`src/rtl/spi_receiver.sv`:
```
// SPI slave receiver: samples sdi on the selected sclk edge, assembles words.
// Optional macro SPI_RECEIVER_SYNC_EN adds a second synchronizer flop per input.
module spi_receiver #(
   parameter int bitcount      = 8,
   parameter int ss_polarity   = 0,
   parameter int sclk_polarity = 1,
   parameter int sclk_phase    = 1,
   parameter int msb_first     = 1
) (
   input  logic                clock,
   input  logic                reset,
   input  logic                ss,
   input  logic                sclk,
   input  logic                sdi,
   output logic [bitcount-1:0] data,
   output logic                valid,
   output logic                error,
   output logic                busy
);

`ifdef SPI_RECEIVER_SYNC_EN
   localparam int N = 2;
`else
   localparam int N = 1;
`endif

   localparam int   CW         = $clog2(bitcount + 1);
   localparam logic SS_ACT     = (ss_polarity != 0);
   localparam logic SCLK_IDLE  = (sclk_polarity != 0);
   localparam logic SAMPLE_LVL = (sclk_phase != 0) ? SCLK_IDLE : ~SCLK_IDLE;
   localparam logic [CW-1:0] LAST = CW'(bitcount - 1);

   typedef enum logic [1:0] {
      WAIT_RELEASE,
      IDLE,
      ACTIVE
   } state_t;

   state_t state_q, state_d;

   logic [N-1:0] ss_sync_q;
   logic [N-1:0] sclk_sync_q;
   logic [N-1:0] sdi_sync_q;
   logic         sclk_dly_q;

   logic s_ss;
   logic s_sclk;
   logic s_sdi;
   logic ss_act;
   logic sample;

   logic [CW-1:0]       cnt_q, cnt_d;
   logic [bitcount-1:0] sh_q, sh_d;
   logic [bitcount-1:0] shifted;
   logic [bitcount-1:0] data_q, data_d;
   logic                valid_q, valid_d;
   logic                error_q, error_d;

   // Input stage: plain pipeline, not reset so a frame in flight stays visible
   if (N == 1) begin : g_sync1
      always_ff @(posedge clock) begin
         ss_sync_q   <= ss;
         sclk_sync_q <= sclk;
         sdi_sync_q  <= sdi;
      end
   end else begin : g_syncn
      always_ff @(posedge clock) begin
         ss_sync_q   <= {ss_sync_q[N-2:0], ss};
         sclk_sync_q <= {sclk_sync_q[N-2:0], sclk};
         sdi_sync_q  <= {sdi_sync_q[N-2:0], sdi};
      end
   end

   assign s_ss   = ss_sync_q[N-1];
   assign s_sclk = sclk_sync_q[N-1];
   assign s_sdi  = sdi_sync_q[N-1];

   // Delayed copy of synchronized sclk for edge detection
   always_ff @(posedge clock) begin
      sclk_dly_q <= s_sclk;
   end

   assign ss_act = (s_ss == SS_ACT);
   assign sample = (s_sclk != sclk_dly_q) && (s_sclk == SAMPLE_LVL);

   // FSM state register
   always_ff @(posedge clock) begin
      if (reset) begin
         state_q <= WAIT_RELEASE;
      end else begin
         state_q <= state_d;
      end
   end

   // FSM next-state logic
   always_comb begin
      state_d = state_q;
      unique case (state_q)
         WAIT_RELEASE: if (!ss_act) state_d = IDLE;
         IDLE:         if (ss_act)  state_d = ACTIVE;
         ACTIVE:       if (!ss_act) state_d = IDLE;
         default:      state_d = WAIT_RELEASE;
      endcase
   end

   // New shift-register contents for one incoming bit
   always_comb begin
      shifted = '0;
      if (msb_first != 0) begin
         shifted = {sh_q[bitcount-2:0], s_sdi};
      end else begin
         shifted = {s_sdi, sh_q[bitcount-1:1]};
      end
   end

   // FSM output and datapath next-state logic; deassertion beats sampling
   always_comb begin
      cnt_d   = cnt_q;
      sh_d    = sh_q;
      data_d  = data_q;
      valid_d = 1'b0;
      error_d = 1'b0;
      unique case (state_q)
         IDLE: begin
            if (ss_act) begin
               cnt_d = '0;
               sh_d  = '0;
            end
         end
         ACTIVE: begin
            if (!ss_act) begin
               error_d = (cnt_q != '0);
               cnt_d   = '0;
               sh_d    = '0;
            end else if (sample) begin
               sh_d = shifted;
               if (cnt_q == LAST) begin
                  data_d  = shifted;
                  valid_d = 1'b1;
                  cnt_d   = '0;
               end else begin
                  cnt_d = cnt_q + CW'(1);
               end
            end
         end
         default: begin
         end
      endcase
   end

   // Datapath registers
   always_ff @(posedge clock) begin
      if (reset) begin
         cnt_q   <= '0;
         sh_q    <= '0;
         data_q  <= '0;
         valid_q <= 1'b0;
         error_q <= 1'b0;
      end else begin
         cnt_q   <= cnt_d;
         sh_q    <= sh_d;
         data_q  <= data_d;
         valid_q <= valid_d;
         error_q <= error_d;
      end
   end

   assign data  = data_q;
   assign valid = valid_q;
   assign error = error_q;
   assign busy  = (state_q == ACTIVE);

endmodule

```
`config.mk`:
```
export PLATFORM = asap7
export DESIGN_NAME = spi_receiver
export DESIGN_NICKNAME = d
export VERILOG_FILES = /design/src/rtl/spi_receiver.sv
export SDC_FILE = /design/constraint.sdc
export NUM_CORES = 1
export LEC_CHECK = 0
export BUFFER_PORTS_ARGS = -buffer_cell BUFx2_ASAP7_75t_R
export CORE_MARGIN = 0.75
export CORE_UTILIZATION = 45
export CORNER = TC
export DETAILED_ROUTE_END_ITERATION = 12
export GPL_ROUTABILITY_DRIVEN = 0
export PLACE_DENSITY = 0.73
export SYNTH_ARGS = -nofsm -noshare
export SYNTH_HDL_FRONTEND = slang
export SYNTH_SLANG_ARGS = --single-unit
export TNS_END_PERCENT = 1
```
`constraint.sdc`:
```
# times in ps, capacitances in fF
create_clock -name clock -period 320 [get_ports clock]
set_input_delay 32 -clock clock [delete_from_list [all_inputs] [get_ports clock]]
set_output_delay 32 -clock clock [all_outputs]
set_load 5 [all_outputs]
```
==> results.py, run 1 <==
metrics = {
    "outcome": {
        "status": "completed",
    },
    "cells_and_area": {
        "syn2layout_area_growth_pct": 13.83,
        "drive_gt1_frac": 0.3514,
        "design_area_um2": 19.80,
        "instances_no_fill": 192,
        "utilization": 0.5368,
        "final_net_count": 154,
        "diodes": 0,
    },
    "timing": {
        "hold_violations": 0,
        "slew_violations": 0,
        "finalSetupViolCount": 0,
        "tightestPinTransition_ps": 93.27,
        "skew_ps": 5.057,
        "max_freq_mhz": 3849,
        "worst_slack_ps": 60.18,
        "rsz0062_at_grt": "no",
        "maxSlewHeadroom": 0.7085,
        "fin_tns_setup_ps": 0,
        "period_needed_ps": 259.8,
        "fin_crit_sh": 0.8119,
        "fin_hold_ws_ps": 6.467,
    },
    "cts": {
        "clkSlewWorstSetupHoldPaths_ps": 46,
        "numCtsBuffers": 3,
        "tritoncts": "done",
        "cts_buffer_depth": 2,
        "cts_setup_buffers": 0,
        "h-tree-depth": 1,
        "cts-root-buf": "BUFx2",
        "cts_sinks": 27,
        "clk_latency_ps": 51,
    },
    "setup_path": {
        "startpoint_type": "register",
        "reg2reg_to": "cnt_q[2]",
        "worstPathRequired_ps": 288,
        "cp_max_fo": 12,
        "cp.arrival_ps": 228,
        "rr_worst_depth": 3,
        "r2r_slack_ps": 88,
        "crit_type": "register to primary output",
        "r2r_start": "state_q[0]",
        "crit_end": "busy",
        "crit_start": "state_q[0]",
        "endpoint_kind": "primary output",
    },
    "global_route": {
        "grt_busiest_layer": "M2",
        "grt.total_usage": 0.05853,
        "m4_usage": 0.01779,
        "use_m2": 0.1302,
        "grt_pass1_wl_um": 440,
        "m3_usage": 0.1160,
        "grt_pass1_vias": 1089,
        "grt_overflow": 0,
        "grt_max_degree": 17,
    },
    "floorplan": {
        "chipWidth_um": 7.717,
        "core_um2": 36.89,
        "die_y_um": 7.717,
        "dieArea_um2": 59.55,
        "rows": 22,
        "start_util": 0.4715,
        "io_pins": 16,
    },
    "synthesis": {
        "synth_top_area_frac": 0.4526,
        "synthArstFlopShare": 0,
        "netlist_top_cells_count": "DFFHQNx1, INVx1, AO21x1, OA211x2, NOR2x1",
        "ys_warn_count": 1,
        "ys_ff_latch": 27,
        "ys.flop_type": "DFFHQNx1",
        "syn_inst": 131,
        "seq_area_frac_synth": 0.4526,
        "yosysTopAreaCell": "DFFHQNx1",
        "syn-cell-area_um2": 17.39,
        "synth_area_per_cell_um2": 0.1328,
        "synth.distinct_cells": 27,
        "yosysMostFrequentCell": "DFFHQNx1",
        "syn_nets": 136,
        "yosys-top-cells-area": "DFFHQNx1, AO21x1, OA211x2, INVx1, AND5x1",
    },
    "power": {
        "power_mw": 0.1628,
        "peakVddDrop_uv": 2581,
        "p_leak_nw": 18.03,
        "pwr_density_cell_nw_per_um2": 8220,
    },
    "routing": {
        "vias": 1124,
        "drc": 0,
        "dr.pass1.iters": 3,
        "routed_via_density": 5.854,
        "wl_per_cell_um": 1.339,
        "dr.first_iter.drc_count": 25,
        "routed_wl_um": 257,
        "m2_length_um": 105,
        "ant_nets": 0,
        "wl_m3_um": 124,
        "wl_m4_um": 21,
    },
    "run": {
        "max-cap-violations": 0,
    },
    "placed_design": {
        "io_buffers": 15,
        "placed_cell_area_um2": 18.94,
        "placed_cells": 182,
        "dp_hpwl_um": 184.5,
        "post-place-ws_ps": 95.35,
    },
    "min_path": {
        "hp-class": "input pin to register",
    },
}
cell usage in the layout, fill, tap and decap left out:
cell type	Yosys	layout
AND2x2	1	1
AND3x1	4	4
AND3x4	1	1
AND4x2	4	4
AND5x1	8	8
AND5x2	1	1
AO21x1	16	16
AO221x1	1	1
AOI21x1	1	1
BUFx10	0	1
BUFx2	3	24
DFFHQNx1	27	27
INVx1	26	26
INVx2	1	1
INVx3	1	1
NAND2x1	1	1
NAND2x2	1	1
NOR2x1	10	10
NOR2x2	1	1
OA211x2	11	11
OA21x2	2	2
OA31x2	1	1
OR2x4	1	1
OR3x1	1	1
OR4x1	1	1
XOR2x2	1	1
critical path: stages (launching register included):
cell and delay (ps):
DFFHQNx1 92, NAND2x1 41, INVx1 13, BUFx2 28
flip-flops by register name (all words and copies together) (netlist names):
| register | flops |
|---|---|
| cnt_q | 4 |
| data | 8 |
| error | 1 |
| s_sclk | 1 |
| s_sdi | 1 |
| s_ss | 1 |
| sclk_dly_q | 1 |
| sh_q | 7 |
| state_q | 2 |
| valid | 1 |
power by group:
| group | internal, mW | switching (mW) | total, mW |
|---|---|---|---|
| Clock | 0.0229 | 0.0298 | 0.0527 |
| Sequential | 0.0993 | 0.00194 | 0.101 |
| Combinational | 0.00350 | 0.00535 | 0.00886 |
repair_timing:
item                                   4_1_cts  5_1_grt
resized for setup                            0        0
endpoints found under the hold margin        3        0
hold buffers                                 6        0
metal layers:
| metal | up-vias | part of all wire |
|---|---|---|
| M1 | 479 | - |
| M2 | 582 | 0.41 |
| M3 | 54 | 0.48 |
| M4 | 9 | 0.082 |
| M5 | 0 | 0.019 |
| M6 | 0 | 0 |
| M7 | - | 0 |
cells by family after synthesis:
group           count (synthesis)  share of synthesized area
xor+xnor                        1                   0.009220
flops                          27                     0.4526
compound gates                 32                     0.1936
simple gates                   35                     0.2238
buf+inv                        36                     0.1207
layout make-up:
class,count,area (um2)
Sequential cell,27,7.873
Inverter,28,1.268
Multi-Input combinational cell,68,7.421
Fill cell,203,17.09
Timing Repair Buffer,21,1.531
Clock buffer,4,0.4228
Tap cell,44,1.283
worst min-delay path by stage:
stage | from | to | slack [ps] | depth (start not counted)
after CTS | ss | s_ss | 6 | 3
after detailed placement | ss | s_ss | 38 | 1
final | ss | s_ss | 6 | 3
after floorplan | sclk | s_sclk | 21 | 0
after global routing | ss | s_ss | 4 | 3
after global placement | sdi | s_sdi | 38 | 1
(Power assumes the default switching activity.)
==> run 2: changes to the inputs <==
--- a/config.mk
+++ b/config.mk
@@ -5,13 +5,14 @@
 export SDC_FILE = /design/constraint.sdc
 export NUM_CORES = 1
 export LEC_CHECK = 0
+export ABC_AREA = 1
 export BUFFER_PORTS_ARGS = -buffer_cell BUFx2_ASAP7_75t_R
 export CORE_MARGIN = 0.75
 export CORE_UTILIZATION = 45
 export CORNER = TC
 export DETAILED_ROUTE_END_ITERATION = 12
 export GPL_ROUTABILITY_DRIVEN = 0
-export PLACE_DENSITY = 0.73
+export PLACE_DENSITY = 0.72
 export SYNTH_ARGS = -nofsm -noshare
 export SYNTH_HDL_FRONTEND = slang
 export SYNTH_SLANG_ARGS = --single-unit
==> constraint.sdc (replaced) <==
# times in ps, capacitances in fF
create_clock -name clock -period 240 [get_ports clock]
set_input_delay 24 -clock clock [delete_from_list [all_inputs] [get_ports clock]]
set_output_delay 24 -clock clock [all_outputs]
set_load 5 [all_outputs]
==> run 2 against run 1 <==
Against the previous run:
- design area increased by 21%
- setup slack got worse by 48 ps
- synthesized cell count rose by 13%
- critical path type unchanged
==> results.py, run 2 <==
metrics = {
    "outcome": {
        "status": "completed",
    },
    "setup_path": {
        "cp_cell_sequence": "INVx4 > NOR2x2 > BUFx2",
        "cpMaxStageDelayCell": "DFFHQNx2",
        "cp.arrival_ps": 204,
        "cp.depth": 3,
        "rr_worst_depth": 6,
        "cp_max_fo": 4,
        "endpoint_kind": "primary output",
        "crit_start": "state_q[0]",
        "critPathTopFamily": "flip-flops",
        "r2r_slack_ps": 13,
        "crit_type": "register to primary output",
        "startpoint_type": "register",
        "reg2reg_to": "cnt_q[3]",
        "r2r_start": "s_ss",
        "cp_slowest_stage_delay_ps": 85,
        "crit_end": "busy",
        "cp.buffers_inverters": 2,
        "worstPathRequired_ps": 216,
    },
    "routing": {
        "routed_wl_um": 281,
        "drc": 0,
        "wl_per_cell_um": 1.260,
        "dr.pass1.iters": 2,
        "dr.first_iter.drc_count": 21,
        "routed_via_density": 5.269,
        "wl_m4_um": 10,
        "ant_nets": 0,
        "m2_length_um": 117,
        "wl_m3_um": 141,
        "vias": 1175,
    },
    "cells_and_area": {
        "final_net_count": 181,
        "drive_gt1_frac": 0.3829,
        "diodes": 0,
        "syn2layout_area_growth_pct": 16.49,
        "final_cell_mix": "BUFx2, DFFHQNx1, INVx1",
        "largest_reg_flops": 8,
        "multi_input_area_um2": 10.63,
        "fillCellCount": 228,
        "seq_area_um2": 7.917,
        "layout_commonest_cell": "BUFx2",
    },
    "timing": {
        "hold_violations": 0,
        "rsz0062_at_grt": "no",
        "tightestPinTransition_ps": 104.8,
        "maxSlewHeadroom": 0.6726,
        "fin_crit_sh": 0.9503,
        "period_needed_ps": 228.1,
        "fin_tns_setup_ps": 0,
        "slew_violations": 0,
        "max_freq_mhz": 4384,
        "skew_ps": 4.476,
        "finalSetupViolCount": 0,
    },
    "global_route": {
        "grt_max_degree": 20,
        "grt_pass1_wl_um": 498,
        "grt_overflow": 0,
        "m3_usage": 0.1184,
        "use_m2": 0.1204,
        "m4_usage": 0.01722,
        "grt_pass1_vias": 1213,
        "grt_busiest_layer": "M2",
        "grt.total_usage": 0.05773,
    },
    "synthesis": {
        "syn_nets": 153,
        "yosysTopAreaCell": "DFFHQNx1",
        "yosysMostFrequentCell": "DFFHQNx1",
        "syn-cell-area_um2": 20.51,
        "netlist_top_cells_count": "DFFHQNx1, INVx1, OAI21x1, NOR2x2, AOI21x1",
        "synthSimpleGateAreaFrac": 0.3348,
        "synth_comb_area_leader": "simple AND/OR/NAND/NOR gates",
        "synth_compound_area_frac": 0.1756,
        "seq_area_frac_synth": 0.3838,
        "synth_top_area_frac": 0.3838,
        "synth_adder_area_share": 0,
        "synth.distinct_cells": 23,
        "ys.flop_type": "DFFHQNx1",
        "ys_warn_count": 1,
        "ys_ff_latch": 27,
        "synthArstFlopShare": 0,
        "yosys-top-cells-area": "DFFHQNx1, OAI21x1, NOR2x2, NAND3x1, AOI21x1",
        "synth-xor-area-share": 0.007818,
        "syn_inst": 148,
        "synth_area_per_cell_um2": 0.1386,
    },
    "power": {
        "power_mw": 0.2441,
        "p_leak_nw": 20.54,
        "peakVddDrop_uv": 2829,
        "pwr_density_cell_nw_per_um2": 10220,
    },
    "min_path": {
        "hp-class": "input pin to register",
    },
    "cts": {
        "h-tree-depth": 1,
        "cts-root-buf": "BUFx2",
        "clkSlewWorstSetupHoldPaths_ps": 49,
        "cts_buffer_depth": 2,
        "numCtsBuffers": 3,
        "clk_latency_ps": 52,
        "cts_sinks": 27,
        "tritoncts": "done",
        "cts_setup_buffers": 0,
    },
    "floorplan": {
        "io_pins": 16,
        "start_util": 0.4728,
        "dieArea_um2": 68.08,
        "core_um2": 43.39,
        "rows": 24,
        "chipWidth_um": 8.251,
        "die_y_um": 8.251,
    },
    "placed_design": {
        "dp_hpwl_um": 222.4,
        "io_buffers": 15,
    },
    "run": {
        "max-cap-violations": 0,
    },
}
## run 2: what timing repair did
item,CTS,global route
hold buffers,9,0
endpoints found under the hold margin,3,0
gates resized for setup,0,3
setup endpoints to repair,0,2
## run 2: per-stage QoR
stage	instance area (um2)	util	worst slack [ps]	hold WS (ps)	instances
2_1_floorplan	20.51	-	10.44	13.39	148
3_3_place_gp	22.77	0.5249	14.12	29.57	210
3_5_place_dp	22.77	0.5249	8.545	29.84	210
4_1_cts	23.85	0.5497	4.637	2.540	223
5_1_grt	23.90	0.5507	4.036	2.020	223
6_report	23.90	0.5507	11.92	1.765	223
## run 2: how the worst min path moves through the flow
| stage | endpoint | start | cells after the start | slack (ps) |
|---|---|---|---|---|
| after floorplan | s_sclk | sclk | 0 | 13 |
| after global placement | s_sdi | sdi | 1 | 30 |
| after detailed placement | s_sdi | sdi | 1 | 30 |
| after CTS | data[1] | reset | 2 | 3 |
| after global routing | cnt_q[1] | reset | 2 | 2 |
| final | data[1] | reset | 2 | 2 |
## run 2: per-layer routing
metal,share of wire,up-vias
M1,-,511
M3,0.50,28
M2,0.42,622
M7,0,-
M6,0,0
M4,0.036,14
M5,0.043,0
## run 2: cells by family after synthesis
family                 Yosys count
XOR/XNOR                         1
buffers and inverters           33
AND/OR/NAND/NOR                 56
AO/OA/AOI/OAI                   31
flip-flops                      27
## run 2: cell type report
cell class,instances,share of cell area
multi-input cells,88,0.4448
well taps,48,0.05857
inverters,29,0.06101
clock buffers,4,0.01769
repair buffers,27,0.08664
flip-flops and latches,27,0.3313
## run 2: power breakdown
part | leakage (nW) | internal (mW) | switching (mW)
sequential | 6.15 | 0.136 | 0.00334
clock | 0.512 | 0.0305 | 0.0418
combinational | 13.9 | 0.0119 | 0.0203
total | 20.5 | 0.179 | 0.0655
==> run 3: changes to the inputs <==
--- a/config.mk
+++ b/config.mk
@@ -8,11 +8,11 @@
 export ABC_AREA = 1
 export BUFFER_PORTS_ARGS = -buffer_cell BUFx2_ASAP7_75t_R
 export CORE_MARGIN = 0.75
-export CORE_UTILIZATION = 45
+export CORE_UTILIZATION = 55
 export CORNER = TC
 export DETAILED_ROUTE_END_ITERATION = 12
 export GPL_ROUTABILITY_DRIVEN = 0
-export PLACE_DENSITY = 0.72
+export PLACE_DENSITY = 0.84
 export SYNTH_ARGS = -nofsm -noshare
 export SYNTH_HDL_FRONTEND = slang
 export SYNTH_SLANG_ARGS = --single-unit
==> run 3 against run 2 <==
Against the previous run:
- setup slack worse by 5.8 ps
- non-clock buffer count up 2
- power rose by 9.8%
- worst hold slack improved by 12 ps
- utilization is 12 points higher
- wire length is 7.5% lower
==> results.py, run 3 (synthesis results as in run 2) <==
metrics = {
    "outcome": {
        "status": "completed",
    },
    "power": {
        "p_int_mw": 0.2028,
        "power_mw": 0.2681,
        "switchingPower_mw": 0.06522,
        "p_leak_nw": 21.12,
        "sw_frac_of_total": 0.2433,
        "p_seq_frac": 0.520,
        "pwr-share-clk": 0.358,
        "p_comb_frac": 0.122,
        "peakVddDrop_uv": 4956,
        "pwr_density_cell_nw_per_um2": 11090,
    },
    "timing": {
        "fin_crit_sh": 0.9747,
        "max_freq_mhz": 4275,
        "finalSetupViolCount": 0,
        "slew_violations": 0,
        "rsz0062_at_grt": "no",
        "skew_ps": 5.661,
        "tightestPinTransition_ps": 101.9,
        "fin_tns_setup_ps": 0,
        "hold_violations": 0,
        "maxSlewHeadroom": 0.6816,
        "fin_hold_ws_ps": 13.52,
        "period_needed_ps": 233.9,
    },
    "run": {
        "max-cap-violations": 0,
    },
    "cts": {
        "cts-root-buf": "BUFx2",
        "cts_sinks": 27,
        "tritoncts": "done",
        "numCtsBuffers": 3,
        "clk_latency_ps": 53,
        "cts_buffer_depth": 2,
        "clkSlewWorstSetupHoldPaths_ps": 48,
        "h-tree-depth": 1,
    },
    "setup_path": {
        "cp_max_fo": 8,
        "path_common_cell": "NAND3x1",
        "startpoint_type": "register",
        "cp_cell_sequence": "BUFx3 > NAND3x1 > NOR2x2 > NAND3x1 > AOI21x1",
        "worstPathRequired_ps": 294,
        "endpoint_kind": "register",
        "cp_slowest_stage_delay_ps": 85,
        "cp.arrival_ps": 288,
        "crit_type": "register to register",
        "cpMaxStageDelayCell": "DFFHQNx2",
    },
    "min_path": {
        "hp-class": "input pin to register",
    },
    "cells_and_area": {
        "multi_input_area_um2": 10.63,
        "largest_reg_flops": 8,
        "fillCellCount": 180,
        "drive_gt1_frac": 0.3898,
        "seq_area_um2": 7.917,
        "final_cell_mix": "BUFx2, DFFHQNx1, INVx1",
        "layout_commonest_cell": "BUFx2",
        "final_net_count": 183,
        "syn2layout_area_growth_pct": 17.84,
        "diodes": 0,
        "utilization": 0.6729,
    },
    "routing": {
        "m2_length_um": 104,
        "dr.first_iter.drc_count": 31,
        "wl_m3_um": 133,
        "vias": 1170,
        "wl_per_cell_um": 1.176,
        "routed_via_density": 5.294,
        "ant_nets": 0,
        "wl_m4_um": 15,
        "drc": 0,
        "routed_wl_um": 260,
        "dr.pass1.iters": 3,
    },
    "global_route": {
        "grt_max_degree": 20,
        "grt_pass1_vias": 1168,
        "grt_overflow": 0,
        "grt.total_usage": 0.06462,
        "grt_pass1_wl_um": 482,
    },
    "floorplan": {
        "die_y_um": 7.607,
        "rows": 22,
        "chipWidth_um": 7.607,
        "io_pins": 16,
        "core_um2": 35.93,
        "dieArea_um2": 57.87,
        "start_util": 0.5710,
    },
    "placed_design": {
        "io_buffers": 15,
        "dp_hpwl_um": 216.4,
    },
}
## run 3: changes by cell type in the layout (fill, tap and decap cells not counted), sizes merged
cell  change
BUF       +2
## run 3: layer usage
metal  up-vias  GRT usage  part of all wire
M1         515          -                 -
M2         609     0.1373              0.40
M3          33     0.1364              0.51
M4          13    0.01955             0.058
M5           0    0.01991             0.027
M6           0          0                 0
M7           -          0                 0
## run 3: layout make-up
type | instances | share of cell area
inverters | 29 | 0.06031
well taps | 44 | 0.05308
clock buffers | 4 | 0.02714
repair buffers | 29 | 0.09228
flip-flops and latches | 27 | 0.3275
multi-input cells | 88 | 0.4397
## run 3: final timing paths
path                endpoint    from  slack (ps)  depth (start not counted)
hold reg to reg   sclk_dly_q  s_sclk          57                          1
setup reg to reg     data[1]    s_ss           6                          5
hold / removal         s_sdi     sdi          14                          4
setup / recovery     data[1]    s_ss           6                          5
## run 3: worst max-delay path, delay by kind of cell (launching register included)
kind | cells | cell delay (ps)
flops | 1 | 85
buf+inv | 1 | 32
simple gates | 3 | 103
compound gates | 1 | 13
## run 3: through the flow
step                setup slack, ps  area, um2  cells
finish                        6.073      24.17    221
global route                  1.247      24.17    221
CTS                           3.747      24.06    220
detailed placement            6.022      22.74    207
global placement              10.41      22.74    207
floorplan                     10.44      20.51    148
## run 3: power groups by stage
stage	combinational, mW	sequential (mW)	clock [mW]
2_1_floorplan	0.0278	0.145	0
3_3_place_gp	0.0298	0.145	0
3_5_place_dp	0.0303	0.145	0
4_1_cts	0.0327	0.139	0.0977
5_1_grt	0.0345	0.140	0.101
6_report	0.0327	0.140	0.0959
## run 3: repair_timing
action | in CTS | in global routing
setup buffers | 0 | 0
endpoints found under the setup margin | 0 | 7
hold buffers | 9 | 1
hold endpoints to repair | 3 | 3
resized for setup | 0 | 3
